==> config.mk <==
export PLATFORM = ihp-sg13g2
export DESIGN_NAME = popcount_frame_acc
export DESIGN_NICKNAME = d
export VERILOG_FILES = /design/src/rtl/popcount_pkg.sv /design/src/rtl/PopCount8.sv /design/src/rtl/popcount_frame_acc.sv
export SDC_FILE = /design/constraint.sdc
export NUM_CORES = 1
export LEC_CHECK = 0
export BUFFER_PORTS_ARGS = -buffer_cell sg13g2_buf_2
export CORE_MARGIN = 20
export CORE_UTILIZATION = 53
export DETAILED_ROUTE_END_ITERATION = 16
export PLACE_DENSITY = 0.85
export SETUP_SLACK_MARGIN = 0.2
export SYNTH_ARGS = -nofsm -noshare
export SYNTH_HDL_FRONTEND = slang
export SYNTH_HIERARCHICAL = 1
export SYNTH_SLANG_ARGS = --single-unit
==> constraint.sdc <==
create_clock -name CLK -period 1.91 [get_ports CLK]
set_clock_uncertainty 0.2 [all_clocks]
set_input_delay 0.191 -clock CLK [delete_from_list [all_inputs] [get_ports CLK]]
set_output_delay 0.191 -clock CLK [all_outputs]
set_load 0.005 [all_outputs]
==> src/rtl/popcount_pkg.sv <==
// popcount_pkg: shared FSM encoding and default widths for the frame popcount accumulator
package popcount_pkg;
  localparam int CNT_W_DEF = 16;
  localparam int LEN_W_DEF = 12;
  typedef enum logic {ACCUM = 1'b0, HOLD = 1'b1} state_t;
endpackage

==> src/rtl/PopCount8.sv <==
// PopCount8: number of set bits in a byte
module PopCount8 (
  input  logic [7:0] data,
  output logic [3:0] count
);
  always_comb begin
    count = '0;
    for (int i = 0; i < 8; i++) count = count + {3'b0, data[i]};
  end
endmodule

==> src/rtl/popcount_frame_acc.sv <==
// popcount_frame_acc: per-frame saturating bit-count and byte-count accumulator with held result
module popcount_frame_acc
  import popcount_pkg::*;
#(
  parameter int CNT_W = CNT_W_DEF,
  parameter int LEN_W = LEN_W_DEF
) (
  input  logic             CLK,
  input  logic             ASYNCRESETN,
  input  logic [7:0]       I_data,
  input  logic             I_valid,
  input  logic             I_last,
  output logic             I_ready,
  input  logic             CLR,
  output logic [CNT_W-1:0] O_count,
  output logic [LEN_W-1:0] O_len,
  output logic             O_sat,
  output logic             O_valid,
  input  logic             O_ready
);
  state_t state, state_nxt;
  logic [CNT_W-1:0] acc, acc_nxt;
  logic [LEN_W-1:0] len, len_nxt;
  logic sat, sat_nxt, take;
  logic [3:0] pc;
  logic [CNT_W:0] acc_sum;
  logic [LEN_W:0] len_sum;
  PopCount8 u_pc (.data(I_data), .count(pc));
  // one extra bit on each sum exposes the carry that triggers clamping
  assign acc_sum = {1'b0, acc} + {{(CNT_W-3){1'b0}}, pc};
  assign len_sum = {1'b0, len} + {{LEN_W{1'b0}}, 1'b1};
  assign acc_nxt = acc_sum[CNT_W] ? '1 : acc_sum[CNT_W-1:0];
  assign len_nxt = len_sum[LEN_W] ? '1 : len_sum[LEN_W-1:0];
  assign sat_nxt = sat | acc_sum[CNT_W] | len_sum[LEN_W];
  always_ff @(posedge CLK or negedge ASYNCRESETN)
    if (!ASYNCRESETN) state <= ACCUM;
    else state <= state_nxt;
  always_comb begin
    I_ready = state == ACCUM;
    O_valid = state == HOLD;
    take = I_valid & I_ready & ~CLR;
    state_nxt = state;
    if (take && I_last) state_nxt = HOLD;
    else if (O_valid && O_ready) state_nxt = ACCUM;
  end
  always_ff @(posedge CLK or negedge ASYNCRESETN)
    if (!ASYNCRESETN) begin
      acc <= '0;
      len <= '0;
      sat <= 1'b0;
      O_count <= '0;
      O_len <= '0;
      O_sat <= 1'b0;
    end else if (I_ready && CLR) begin
      acc <= '0;
      len <= '0;
      sat <= 1'b0;
    end else if (take && I_last) begin
      O_count <= acc_nxt;
      O_len <= len_nxt;
      O_sat <= sat_nxt;
      acc <= '0;
      len <= '0;
      sat <= 1'b0;
    end else if (take) begin
      acc <= acc_nxt;
      len <= len_nxt;
      sat <= sat_nxt;
    end
endmodule
**Word level (Yosys, flattened, before mapping)**

Cells that the tools add are included.

- Register bits: 59
- Bits in latches: 0
- Memory bits (writable): 0
- Memory bits (read-only): 0
- Output and inout bits: 31
- Logic and storage cells: 42
- Memories: 0

- Add/subtract/negate cells: 9
- Multipliers: 0
- Div/mod/pow operators: 0
- Order comparisons: 0
- Equal/unequal tests: 0
- Shift-type cells: 0
- Multiplexer cells: 13
- Bitwise gates (word level): 7
- Reduce and logical (&&, ||, !) cells: 6

Operators by type and width:

| operator | number |
|---|---|
| $mux 16 | 4 |
| $mux 12 | 4 |
| $add 4x1->4 | 6 |
| $add 16x4->17 | 1 |
| $add 12x1->13 const B | 1 |
| $mux 1 | 5 |
| $logic_and 1x1->1 | 3 |
| $not 1->1 | 3 |
| $reduce_bool 3->1 | 1 |
| $add 1x1->2 | 1 |
| $and 1x1->1 | 2 |
| $or 1x1->1 | 2 |
| $reduce_and 2->1 | 1 |
| $reduce_bool 2->1 | 1 |

**Logic depth before layout (Yosys ltp)**

Gate-level depths: netlist (run 1).

- Word-level depth: 13
- Mapped depth: 13

**By module**

The synthesis (run 1) kept the hierarchy.

Modules (own cells, without submodules):

| module | times used | cells an instance | area an instance (um^2) | sequential area each (um^2) |
|---|---|---|---|---|
| popcount_frame_acc | 1 | 394 | 6086.8 | 2890.3 |
| PopCount8 | 1 | 39 | 429.9 | 0.0 |

**Worst setup path after synthesis (run 1)**

Ideal clock, no wire load.

- Path kind: input to register
- Start: input I_data[4]
- End: register acc[14]
- Arrival time: 1.741 ns
- Data required time: 1.576 ns
- Setup slack: -0.165 ns
- Cell stages on the path: 13
- Buffers on the path: 1
- Cell sequence: xnor2_1 > xnor2_1 > and2_2 > and3_1 > nor3_2 > xnor2_1 > nand3_1 > a22oi_1 > nand3_1 > buf_4 > a21oi_2 > a21o_1 > a21oi_1

- Longest elaborated chain between the ends: 9

RTL lines:

| item | RTL line | text |
|---|---|---|
| from (decl) | popcount_frame_acc.sv:10 | `input logic [7:0] I_data,` |
| $add 4x1->4 (4 in a row) | PopCount8.sv:8 | `for (int i = 0; i < 8; i++) count = count + {3'b0, data[i]};` |
| via pc[1] | popcount_frame_acc.sv:25 | `logic [3:0] pc;` |
| $add 16x4->17 | popcount_frame_acc.sv:30 | `assign acc_sum = {1'b0, acc} + {{(CNT_W-3){1'b0}}, pc};` |
| $mux 16 | popcount_frame_acc.sv:32 | `assign acc_nxt = acc_sum[CNT_W] ? '1 : acc_sum[CNT_W-1:0];` |
| $mux 16 | popcount_frame_acc.sv:65 | `end else if (take) begin` |
| $mux 16 | popcount_frame_acc.sv:58 | `end else if (take && I_last) begin` |
| $mux 16 | popcount_frame_acc.sv:54 | `end else if (I_ready && CLR) begin` |
| to (signal assigned) | popcount_frame_acc.sv:66 | `acc <= acc_nxt;` |
| to (decl) | popcount_frame_acc.sv:22 | `logic [CNT_W-1:0] acc, acc_nxt;` |

The timed path passes the listed nets, and every way through them passes these cells. The select of a mux whose other input is x is not followed.
A chain may end at the register's enable or synchronous reset.

**Final worst setup path (run 1)**

- Start: input I_data[2]
- End: register O_sat

- Longest elaborated chain between the ends: 9

RTL lines:

| item | RTL line | text |
|---|---|---|
| $add 4x1->4 (6 in a row) | PopCount8.sv:8 |  |
| via pc[2] | popcount_frame_acc.sv:25 |  |
| $add 16x4->17 | popcount_frame_acc.sv:30 |  |
| $or 1x1->1 (2 in a row) | popcount_frame_acc.sv:34 | `assign sat_nxt = sat \| acc_sum[CNT_W] \| len_sum[LEN_W];` |
| to (signal assigned) | popcount_frame_acc.sv:61 | `O_sat <= sat_nxt;` |
| to (decl) | popcount_frame_acc.sv:17 | `output logic O_sat,` |

The timed path passes the listed nets, and every way through them passes these cells.

==> results.toml, run 1 <==
[outcome]
status = "complete, but fails checks"
failed_checks = "fanout limit, setup timing"

[setup_path]
arrival_ns = 2.17
crit_family = "compound AO/OA/AOI/OAI gates"
crit_path_top_delay_cell = "a22oi_1"
r2r-start = "acc[0]"
crit_chain = "buf_16 -> o21ai_1 -> a22oi_1 -> nor2b_2 -> buf_1 -> nand2_1 -> a21o_1 -> nand3b_1 -> buf_1 -> nand2_2 -> a22oi_1 -> nand3_1 -> buf_4 -> buf_8 -> a21oi_2 -> buf_8 -> buf_1 -> nor2_2 -> a22oi_1"
critical_path.startpoint = "I_data[2]"
slowest_delay_ns = 0.18
path_class = "input pin to register"
reg2reg_depth = 10
worst-path-stages = 19
cp.required_ns = 1.91
start_kind = "input pin"
worstPathBufferInverterCount = 7
path_max_fanout = 4
end_kind = "register"

[pwr]
p_seq_frac = 0.551
irDropWorstVdd_mv = 3.44
pwr-share-comb = 0.147
cellPowerDensity_mw_per_mm2 = 393
switching_share = 0.197
finalPower_mw = 3.31
p_sw_mw = 0.654
p_int_mw = 2.66
p_leak_nw = 266
clockPowerShare = 0.302

[place]
place_area_mm2 = 0.00724
dp.final_hpwl_mm = 9.83
io_buffers = 44
placedCellCount = 527
dp_slack_ns = -0.399
place.gp.congestion = 0.515

[drt]
drc = 0
vias = 3784
wire_per_inst_um = 24.9
ant_nets = 0
vias_per_cell = 6.35
wirelength_mm = 14.8
first_pass_iters = 5
drt_iter0_markers = 358

[clocking]
clkSinkCount = 59
cts_tree = "done"
clock_latency_ns = 0.33
path_clk_slew_ns = 0.03
cts_made_buffers = 17
cts-htree-levels = 4
clock_path_buffers = 2
cts_root_buf = "buf_4"

[timing]
grt_setup_unrepaired = "true"
fin_ws_ns = -0.253
maxSlewHeadroom = 0.801
timing.setup.tns_ns = -6.15
hold_viol = 0
fmax_ghz = 0.462
fin_crit_ns = 2.16
fin_crit_sh = 1.13
drv_fanout = 1
worst_slew_pin_slew_ns = 0.499
slew_violations = 0
setup_violations = 34

[die]
die_w_um = 151
core_area_mm2 = 0.0117
tapCellCount = 0
core.rowCount = 28
die_h_um = 151
io_pins = 45
initial_core_util = 0.558
die_area_mm2 = 0.0228

[hold_path]
worstHoldStart = "CLR"
hold_path_class = "input pin to register"
hold_path_depth = 4

[yosys]
syn-cell-area_mm2 = 0.00652
yosys_warnings = 4
synth_seq_cells = 59
synth-seq-area-share = 0.444
synth_fp_nets = 447
synthCells = 433
synthDistinctLibCells = 35
avgSynthCellArea_um2 = 15.1

[grt]
antenna_found_initial = 0
grt-ovfl-total = 0
grt_pass1_wl_mm = 22.3
grt_pass1_vias = 3608
grt_usage = 0.0871
grt_max_degree = 17

[cells_and_area]
final_common_cell = "buf_1"
layout.nets = 607
final_design_area_no_fill_mm2 = 0.00842
syn_to_final_growth_pct = 29.3
n_fill_cell = 531
drive_gt1_frac = 0.208
antennaDiodeCount = 0
final_cell_count_no_fill = 596
final_cell_mix = "buf_1, o21ai_1, dfrbpq_1"

[run]
cap_violations = 0
==> metrics by stage <==
| step | hold WS [ns] | utilization |
|---|---|---|
| 3_3_place_gp | 0.0701 | 0.619 |
| 6_report | 0.0729 | 0.721 |
| 5_1_grt | 0.0769 | 0.721 |
| 4_1_cts | 0.0625 | 0.703 |
| 3_5_place_dp | 0.0765 | 0.619 |
| 2_1_floorplan | 0.0648 | - |
==> per-layer routing <==
metal	track usage	vias up	routed length [µm]
Metal5	0	-	25
Metal4	0.00349	2	1010
Metal3	0.132	187	6140
Metal2	0.224	1705	7640
Metal1	-	1890	-
==> logic make-up (layout without fill, tap and decap cells) <==
logic type             Yosys count  in the layout  synth area share
AND/OR/NAND/NOR                151            151             0.211
AO/OA/AOI/OAI                  144            144             0.219
flip-flops                      59             59             0.444
buffers and inverters           56            219            0.0735
XOR/XNOR                        20             20            0.0445
multiplexers                     3              3           0.00835
==> synthesized netlist by cell type (all sizes together) <==
| library cell | count | area (µm²) |
|---|---|---|
| inv | 32 | 174 |
| dfrbpq | 59 | 2890 |
| nor2b | 7 | 63.5 |
| nor3 | 12 | 123 |
| nand3 | 16 | 145 |
| a22oi | 16 | 174 |
| and3 | 6 | 76.2 |
| o21ai | 62 | 562 |
| or2 | 5 | 49.0 |
| xnor2 | 16 | 232 |
| nand2 | 39 | 283 |
| xor2 | 4 | 58.1 |
| nand4 | 7 | 76.2 |
| nor2 | 28 | 207 |
| nand2b | 4 | 41.7 |
| and2 | 14 | 129 |
| a221oi | 7 | 102 |
| nand3b | 5 | 63.5 |
| buf | 24 | 305 |
| a21o | 8 | 102 |
| nor4 | 1 | 10.9 |
| or4 | 4 | 61.7 |
| mux2 | 3 | 54.4 |
| and4 | 3 | 43.5 |
| a21oi | 51 | 490 |
==> final timing paths <==
path	endpoint	slack, ns
hold / removal	O_len[6]	0.07
setup / recovery	O_sat	-0.25
hold reg to reg	O_count[15]	0.08
min in group asynchronous	O_count[4]	0.25
setup reg to reg	O_sat	0.16
max in group asynchronous	O_len[1]	0.78
==> layout make-up <==
| class | count | area, µm² | area share |
|---|---|---|---|
| Clock buffer | 17 | 392 | 0.0465 |
| Clock inverter | 5 | 27.2 | 0.00323 |
| Inverter | 32 | 174 | 0.0207 |
| Multi-Input combinational cell | 318 | 3250 | 0.386 |
| Sequential cell | 59 | 2890 | 0.343 |
| Timing Repair Buffer | 165 | 1690 | 0.200 |
==> registers in the layout, summed over array words and instances, names as in the netlist <==
signal,count
sat,1
O_valid,1
O_count,16
acc,16
len,12
O_len,12
O_sat,1
==> power by group through the flow <==
stage          clock network [mW]  logic, mW  registers [mW]
2_1_floorplan                   0      0.222            1.84
3_3_place_gp                    0      0.387            1.84
3_5_place_dp                    0      0.401            1.84
4_1_cts                      1.01      0.455            1.83
5_1_grt                      1.07      0.536            1.83
6_report                     1.00      0.487            1.83
==> worst reg2reg max path, stage delays in order (launching register included) <==
cell      delay (ns)
dfrbpq_1        0.25
nand3_1         0.18
a22oi_1         0.18
nand3_1         0.14
buf_4           0.12
buf_8           0.08
a21oi_2         0.16
buf_8           0.14
buf_1           0.07
nor2_2          0.03
a22oi_1         0.08
==> what timing repair did <==
action / in CTS / in global routing
endpoints found under the hold margin: 5 / 0
hold buffers: 3 / 0
pin swaps: 42 / 23
setup endpoints to repair: 34 / 44
setup buffers: 28 / 16
resized for setup: 33 / 16
Power figures use the tool's default switching activity.
==> run 2: changes to the inputs <==
- CORE_ASPECT_RATIO: unset -> 0.7
- CORE_MARGIN: 20 -> unset
==> results.toml, run 2 (synthesis gave the netlist of run 1 again) <==
[outcome]
status = "complete, but fails checks"
failed_checks = "fanout limit, setup timing"

[die]
initial_core_util = 0.544
die_area_mm2 = 0.0214
core_area_mm2 = 0.0120
die_w_um = 168
core.rowCount = 24
tapCellCount = 0
io_pins = 45
die_h_um = 128

[timing]
setup_violations = 34
maxSlewHeadroom = 0.789
drv_fanout = 1
fin_ws_ns = -0.322
worst_slew_pin_slew_ns = 0.530
timing.setup.tns_ns = -7.32
fmax_ghz = 0.448
slew_violations = 0
holdWs_ns = 0.0394
hold_viol = 0
grt_setup_unrepaired = "true"
fin_crit_ns = 2.23
fin_crit_sh = 1.17

[grt]
grt-ovfl-total = 0
grt_max_degree = 17
grt_pass1_wl_mm = 23.2
grt_usage = 0.0941
antenna_found_initial = 0
grt_pass1_vias = 3734

[cells_and_area]
final_common_cell = "buf_1"
syn_to_final_growth_pct = 29.0
largestRegisters = "O_count x16, acc x16"
final_cell_count_no_fill = 605
layout.nets = 616
drive_gt1_frac = 0.215
antennaDiodeCount = 0
final_cell_mix = "buf_1, o21ai_1, buf_2"
fin_util = 0.702

[setup_path]
path_class = "input pin to register"
cp.required_ns = 1.92
start_kind = "input pin"
end_kind = "register"
path_max_fanout = 4
arrival_ns = 2.24

[place]
placedCellCount = 535
dp_slack_ns = -0.446
io_buffers = 44
dp.final_hpwl_mm = 10.1
place.gp.congestion = 0.476

[drt]
wirelength_mm = 15.4
drt_iter0_markers = 442
first_pass_iters = 4
vias_per_cell = 6.68
wl_metal4_mm = 1.44
wl_metal3_mm = 6.33
drc = 0
ant_nets = 0
vias = 4039
wire_per_inst_um = 25.5
wl_metal2_mm = 7.64

[clocking]
clock_latency_ns = 0.33
clkSinkCount = 59
cts_made_buffers = 17
cts_root_buf = "buf_4"
cts-htree-levels = 4
clock_path_buffers = 2
path_clk_slew_ns = 0.03
cts_tree = "done"

[hold_path]
hold_path_class = "input pin to register"

[pwr]
p_leak_nw = 280
cellPowerDensity_mw_per_mm2 = 403
irDropWorstVdd_mv = 5.27

[run]
cap_violations = 0
## run 2: cell types whose count changed in the layout (fill, tap and decap cells not counted), moves of 3 or more
cell and change:
a21oi_1 -5, a21oi_2 +5, buf_1 +7, buf_2 +9, buf_4 -3
## run 2: cell type report
type / instances / area, µm²
fillers: 567 / 3570
multi-input cells: 318 / 3270
clock inverters: 5 / 27.2
flip-flops and latches: 59 / 2890
repair buffers: 174 / 1650
clock buffers: 17 / 392
inverters: 32 / 174
## run 2: timing repair
action,in CTS,in global routing
endpoints found under the setup margin,34,42
gates resized for setup,25,22
endpoints found under the hold margin,2,0
hold buffers,2,0
pin swaps,33,22
setup buffers,29,17
## run 2: through the flow
| stage | power, mW | area, µm² |
|---|---|---|
| 2_1_floorplan | 2.06 | 6540 |
| 3_3_place_gp | 2.23 | 7330 |
| 3_5_place_dp | 2.25 | 7330 |
| 4_1_cts | 3.34 | 8140 |
| 5_1_grt | 3.52 | 8400 |
| 6_report | 3.39 | 8400 |
## run 2: worst paths after layout
check	endpoint	cells past startpoint	slack, ns	start
setup reg to reg	acc[13]	8	0.15	acc[0]
min in group asynchronous	acc[15]	2	0.24	ASYNCRESETN
max in group asynchronous	acc[7]	4	0.80	ASYNCRESETN
hold reg to reg	O_len[10]	2	0.08	O_len[10]
hold / removal	len[9]	4	0.04	CLR
setup / recovery	O_count[2]	21	-0.32	I_data[2]
## run 2: critical path, cell delays in order
cell and delay, ns:
buf_16 0.06, xnor2_1 0.12, xnor2_1 0.15, or2_1 0.16
buf_2 0.11, a21oi_2 0.06, o21ai_1 0.10, nand3b_1 0.14
buf_1 0.09, buf_1 0.07, buf_1 0.07, buf_1 0.06
buf_1 0.06, buf_1 0.07, buf_1 0.07, buf_1 0.07
buf_1 0.08, xnor2_1 0.12, xnor2_1 0.12, o21ai_1 0.18
o21ai_1 0.07
## run 2: per-layer routing
metal | vias up | part of all wire | track usage
Metal5 | - | 0.000065 | 0
Metal4 | 2 | 0.094 | 0.00401
Metal3 | 271 | 0.41 | 0.138
Metal2 | 1865 | 0.50 | 0.251
Metal1 | 1901 | - | -
## run 2: where the power goes
| part | switching, mW | internal [mW] |
|---|---|---|
| sequential | 0.0387 | 1.79 |
| combinational | 0.284 | 0.266 |
| clock | 0.371 | 0.637 |
| total | 0.694 | 2.69 |
==> run 3: changes to the inputs <==
==> constraint.sdc (replaced) <==
create_clock -name CLK -period 1.91 [get_ports CLK]
set_clock_uncertainty 0.2 [all_clocks]
set_input_delay 0 -clock CLK [delete_from_list [all_inputs] [get_ports CLK]]
set_output_delay 0 -clock CLK [all_outputs]
set_load 0.005 [all_outputs]
==> results.toml, run 3 (synthesis gave the netlist of run 1 again) <==
[cells_and_area]
layout.nets = 601
drive_gt1_frac = 0.192
final_cell_mix = "buf_1, o21ai_1, dfrbpq_1"
n_fill_cell = 546
ff_latch_area_mm2 = 0.00289
syn_to_final_growth_pct = 27.0
antennaDiodeCount = 0
largestRegisters = "O_count x16, acc x16"
final_common_cell = "buf_1"
multiInputGateArea_mm2 = 0.00326

[setup_path]
cp.required_ns = 1.89
path_class = "input pin to register"
end_kind = "register"
reg2reg_depth = 9
endpoint = "acc[13]"
r2r-start = "acc[0]"
reg2reg_to = "acc[13]"
critical_path.startpoint = "I_data[4]"
reg2reg_slack_ns = 0.23
start_kind = "input pin"
arrival_ns = 1.88
path_max_fanout = 8

[clocking]
cts_tree = "done"
cts_root_buf = "buf_4"
clkSinkCount = 59
clock_latency_ns = 0.33
cts_made_buffers = 17
path_clk_slew_ns = 0.03
cts-htree-levels = 4
clock_path_buffers = 2

[die]
die_h_um = 128
die_w_um = 168
die_area_mm2 = 0.0214
initial_core_util = 0.544
core_area_mm2 = 0.0120
core.rowCount = 24
tapCellCount = 0
io_pins = 45

[grt]
grt_max_degree = 17
grt_usage = 0.0891
grt-ovfl-total = 0
grt_pass1_vias = 3543
grt_pass1_wl_mm = 21.9
antenna_found_initial = 0

[drt]
drt_iter0_markers = 202
ant_nets = 0
drc = 0
vias = 3825
vias_per_cell = 6.48
first_pass_iters = 4
wire_per_inst_um = 24.6
wirelength_mm = 14.5

[timing]
drv_fanout = 1
grt_setup_unrepaired = "true"
maxSlewHeadroom = 0.819
fmax_ghz = 0.525
fin_crit_ns = 1.90
fin_ws_ns = 0.00654
setup_violations = 0
worst_slew_pin_slew_ns = 0.454
holdWs_ns = 0.0471
fin_crit_sh = 0.997
slew_violations = 0
hold_viol = 0

[outcome]
failed_checks = "fanout limit"
status = "complete, but fails checks"

[place]
io_buffers = 44
place.gp.congestion = 0.479
dp_slack_ns = -0.235
dp.final_hpwl_mm = 10.3

[pwr]
cellPowerDensity_mw_per_mm2 = 401
irDropWorstVdd_mv = 3.53
finalPower_mw = 3.32
p_leak_nw = 293

[hold_path]
hold_path_class = "input pin to async pin"

[run]
cap_violations = 0
-- run 3: cell count changes in the layout (fill, tap and decap cells not counted), sizes merged --
cell / before / now
buf: 189 / 169
dlygate4sd3: 2 / 7
-- run 3: layout make-up --
| class | count | area share |
|---|---|---|
| flip-flops and latches | 59 | 0.349 |
| inverters | 32 | 0.0210 |
| multi-input cells | 318 | 0.393 |
| clock inverters | 5 | 0.00329 |
| clock buffers | 17 | 0.0473 |
| repair buffers | 159 | 0.186 |
-- run 3: worst min path at each step --
stage | to | cells after the start | startpoint | slack, ns
floorplan | O_valid | 1 | O_ready | -0.13
global placement | O_valid | 2 | O_ready | -0.06
finish | len[2] | 2 | ASYNCRESETN | 0.05
detailed placement | O_valid | 2 | O_ready | -0.06
global route | len[2] | 2 | ASYNCRESETN | 0.04
CTS | O_count[3] | 7 | I_data[5] | 0.01
-- run 3: power by group --
group          total [mW]  switching, mW  internal [mW]
sequential           1.83         0.0380           1.79
clock               0.999          0.361          0.637
combinational       0.492          0.256          0.236
-- run 3: worst max-delay path: stages --
cell,delay (ns)
buf_2,0.07
o21ai_1,0.16
a22oi_1,0.16
buf_1,0.10
nand2b_2,0.15
a21o_1,0.13
nand3b_1,0.06
buf_2,0.10
buf_8,0.08
a21oi_2,0.06
a22oi_1,0.11
nand3_1,0.15
buf_8,0.13
buf_8,0.08
a21oi_2,0.05
nand4_1,0.11
a221oi_1,0.18
-- run 3: per-stage QoR --
| stage | instances | cell area, µm² | utilization | TNS (ns) |
|---|---|---|---|---|
| 6_report | 590 | 8280 | 0.691 | 0 |
| 4_1_cts | 576 | 7960 | 0.665 | 0 |
| 5_1_grt | 590 | 8280 | 0.691 | -0.388 |
| 2_1_floorplan | 433 | 6540 | - | 0 |
| 3_3_place_gp | 533 | 7280 | 0.608 | -1.11 |
| 3_5_place_dp | 533 | 7280 | 0.608 | -5.66 |
-- run 3: layer usage --
layer   wire length [µm]  GRT usage  part of all wire  up-vias
Metal1                 -          -                 -     1881
Metal2              7300      0.235              0.50     1732
Metal3              6120      0.134              0.42      212
Metal4              1120    0.00223             0.077        0
Metal5                 0          0                 0        -
-- run 3: repair_timing --
item	4_1_cts	5_1_grt
hold buffers	7	0
pin swaps	14	36
hold endpoints to repair	49	0
resized for setup	10	27
setup buffers	14	14
endpoints found under the setup margin	25	42
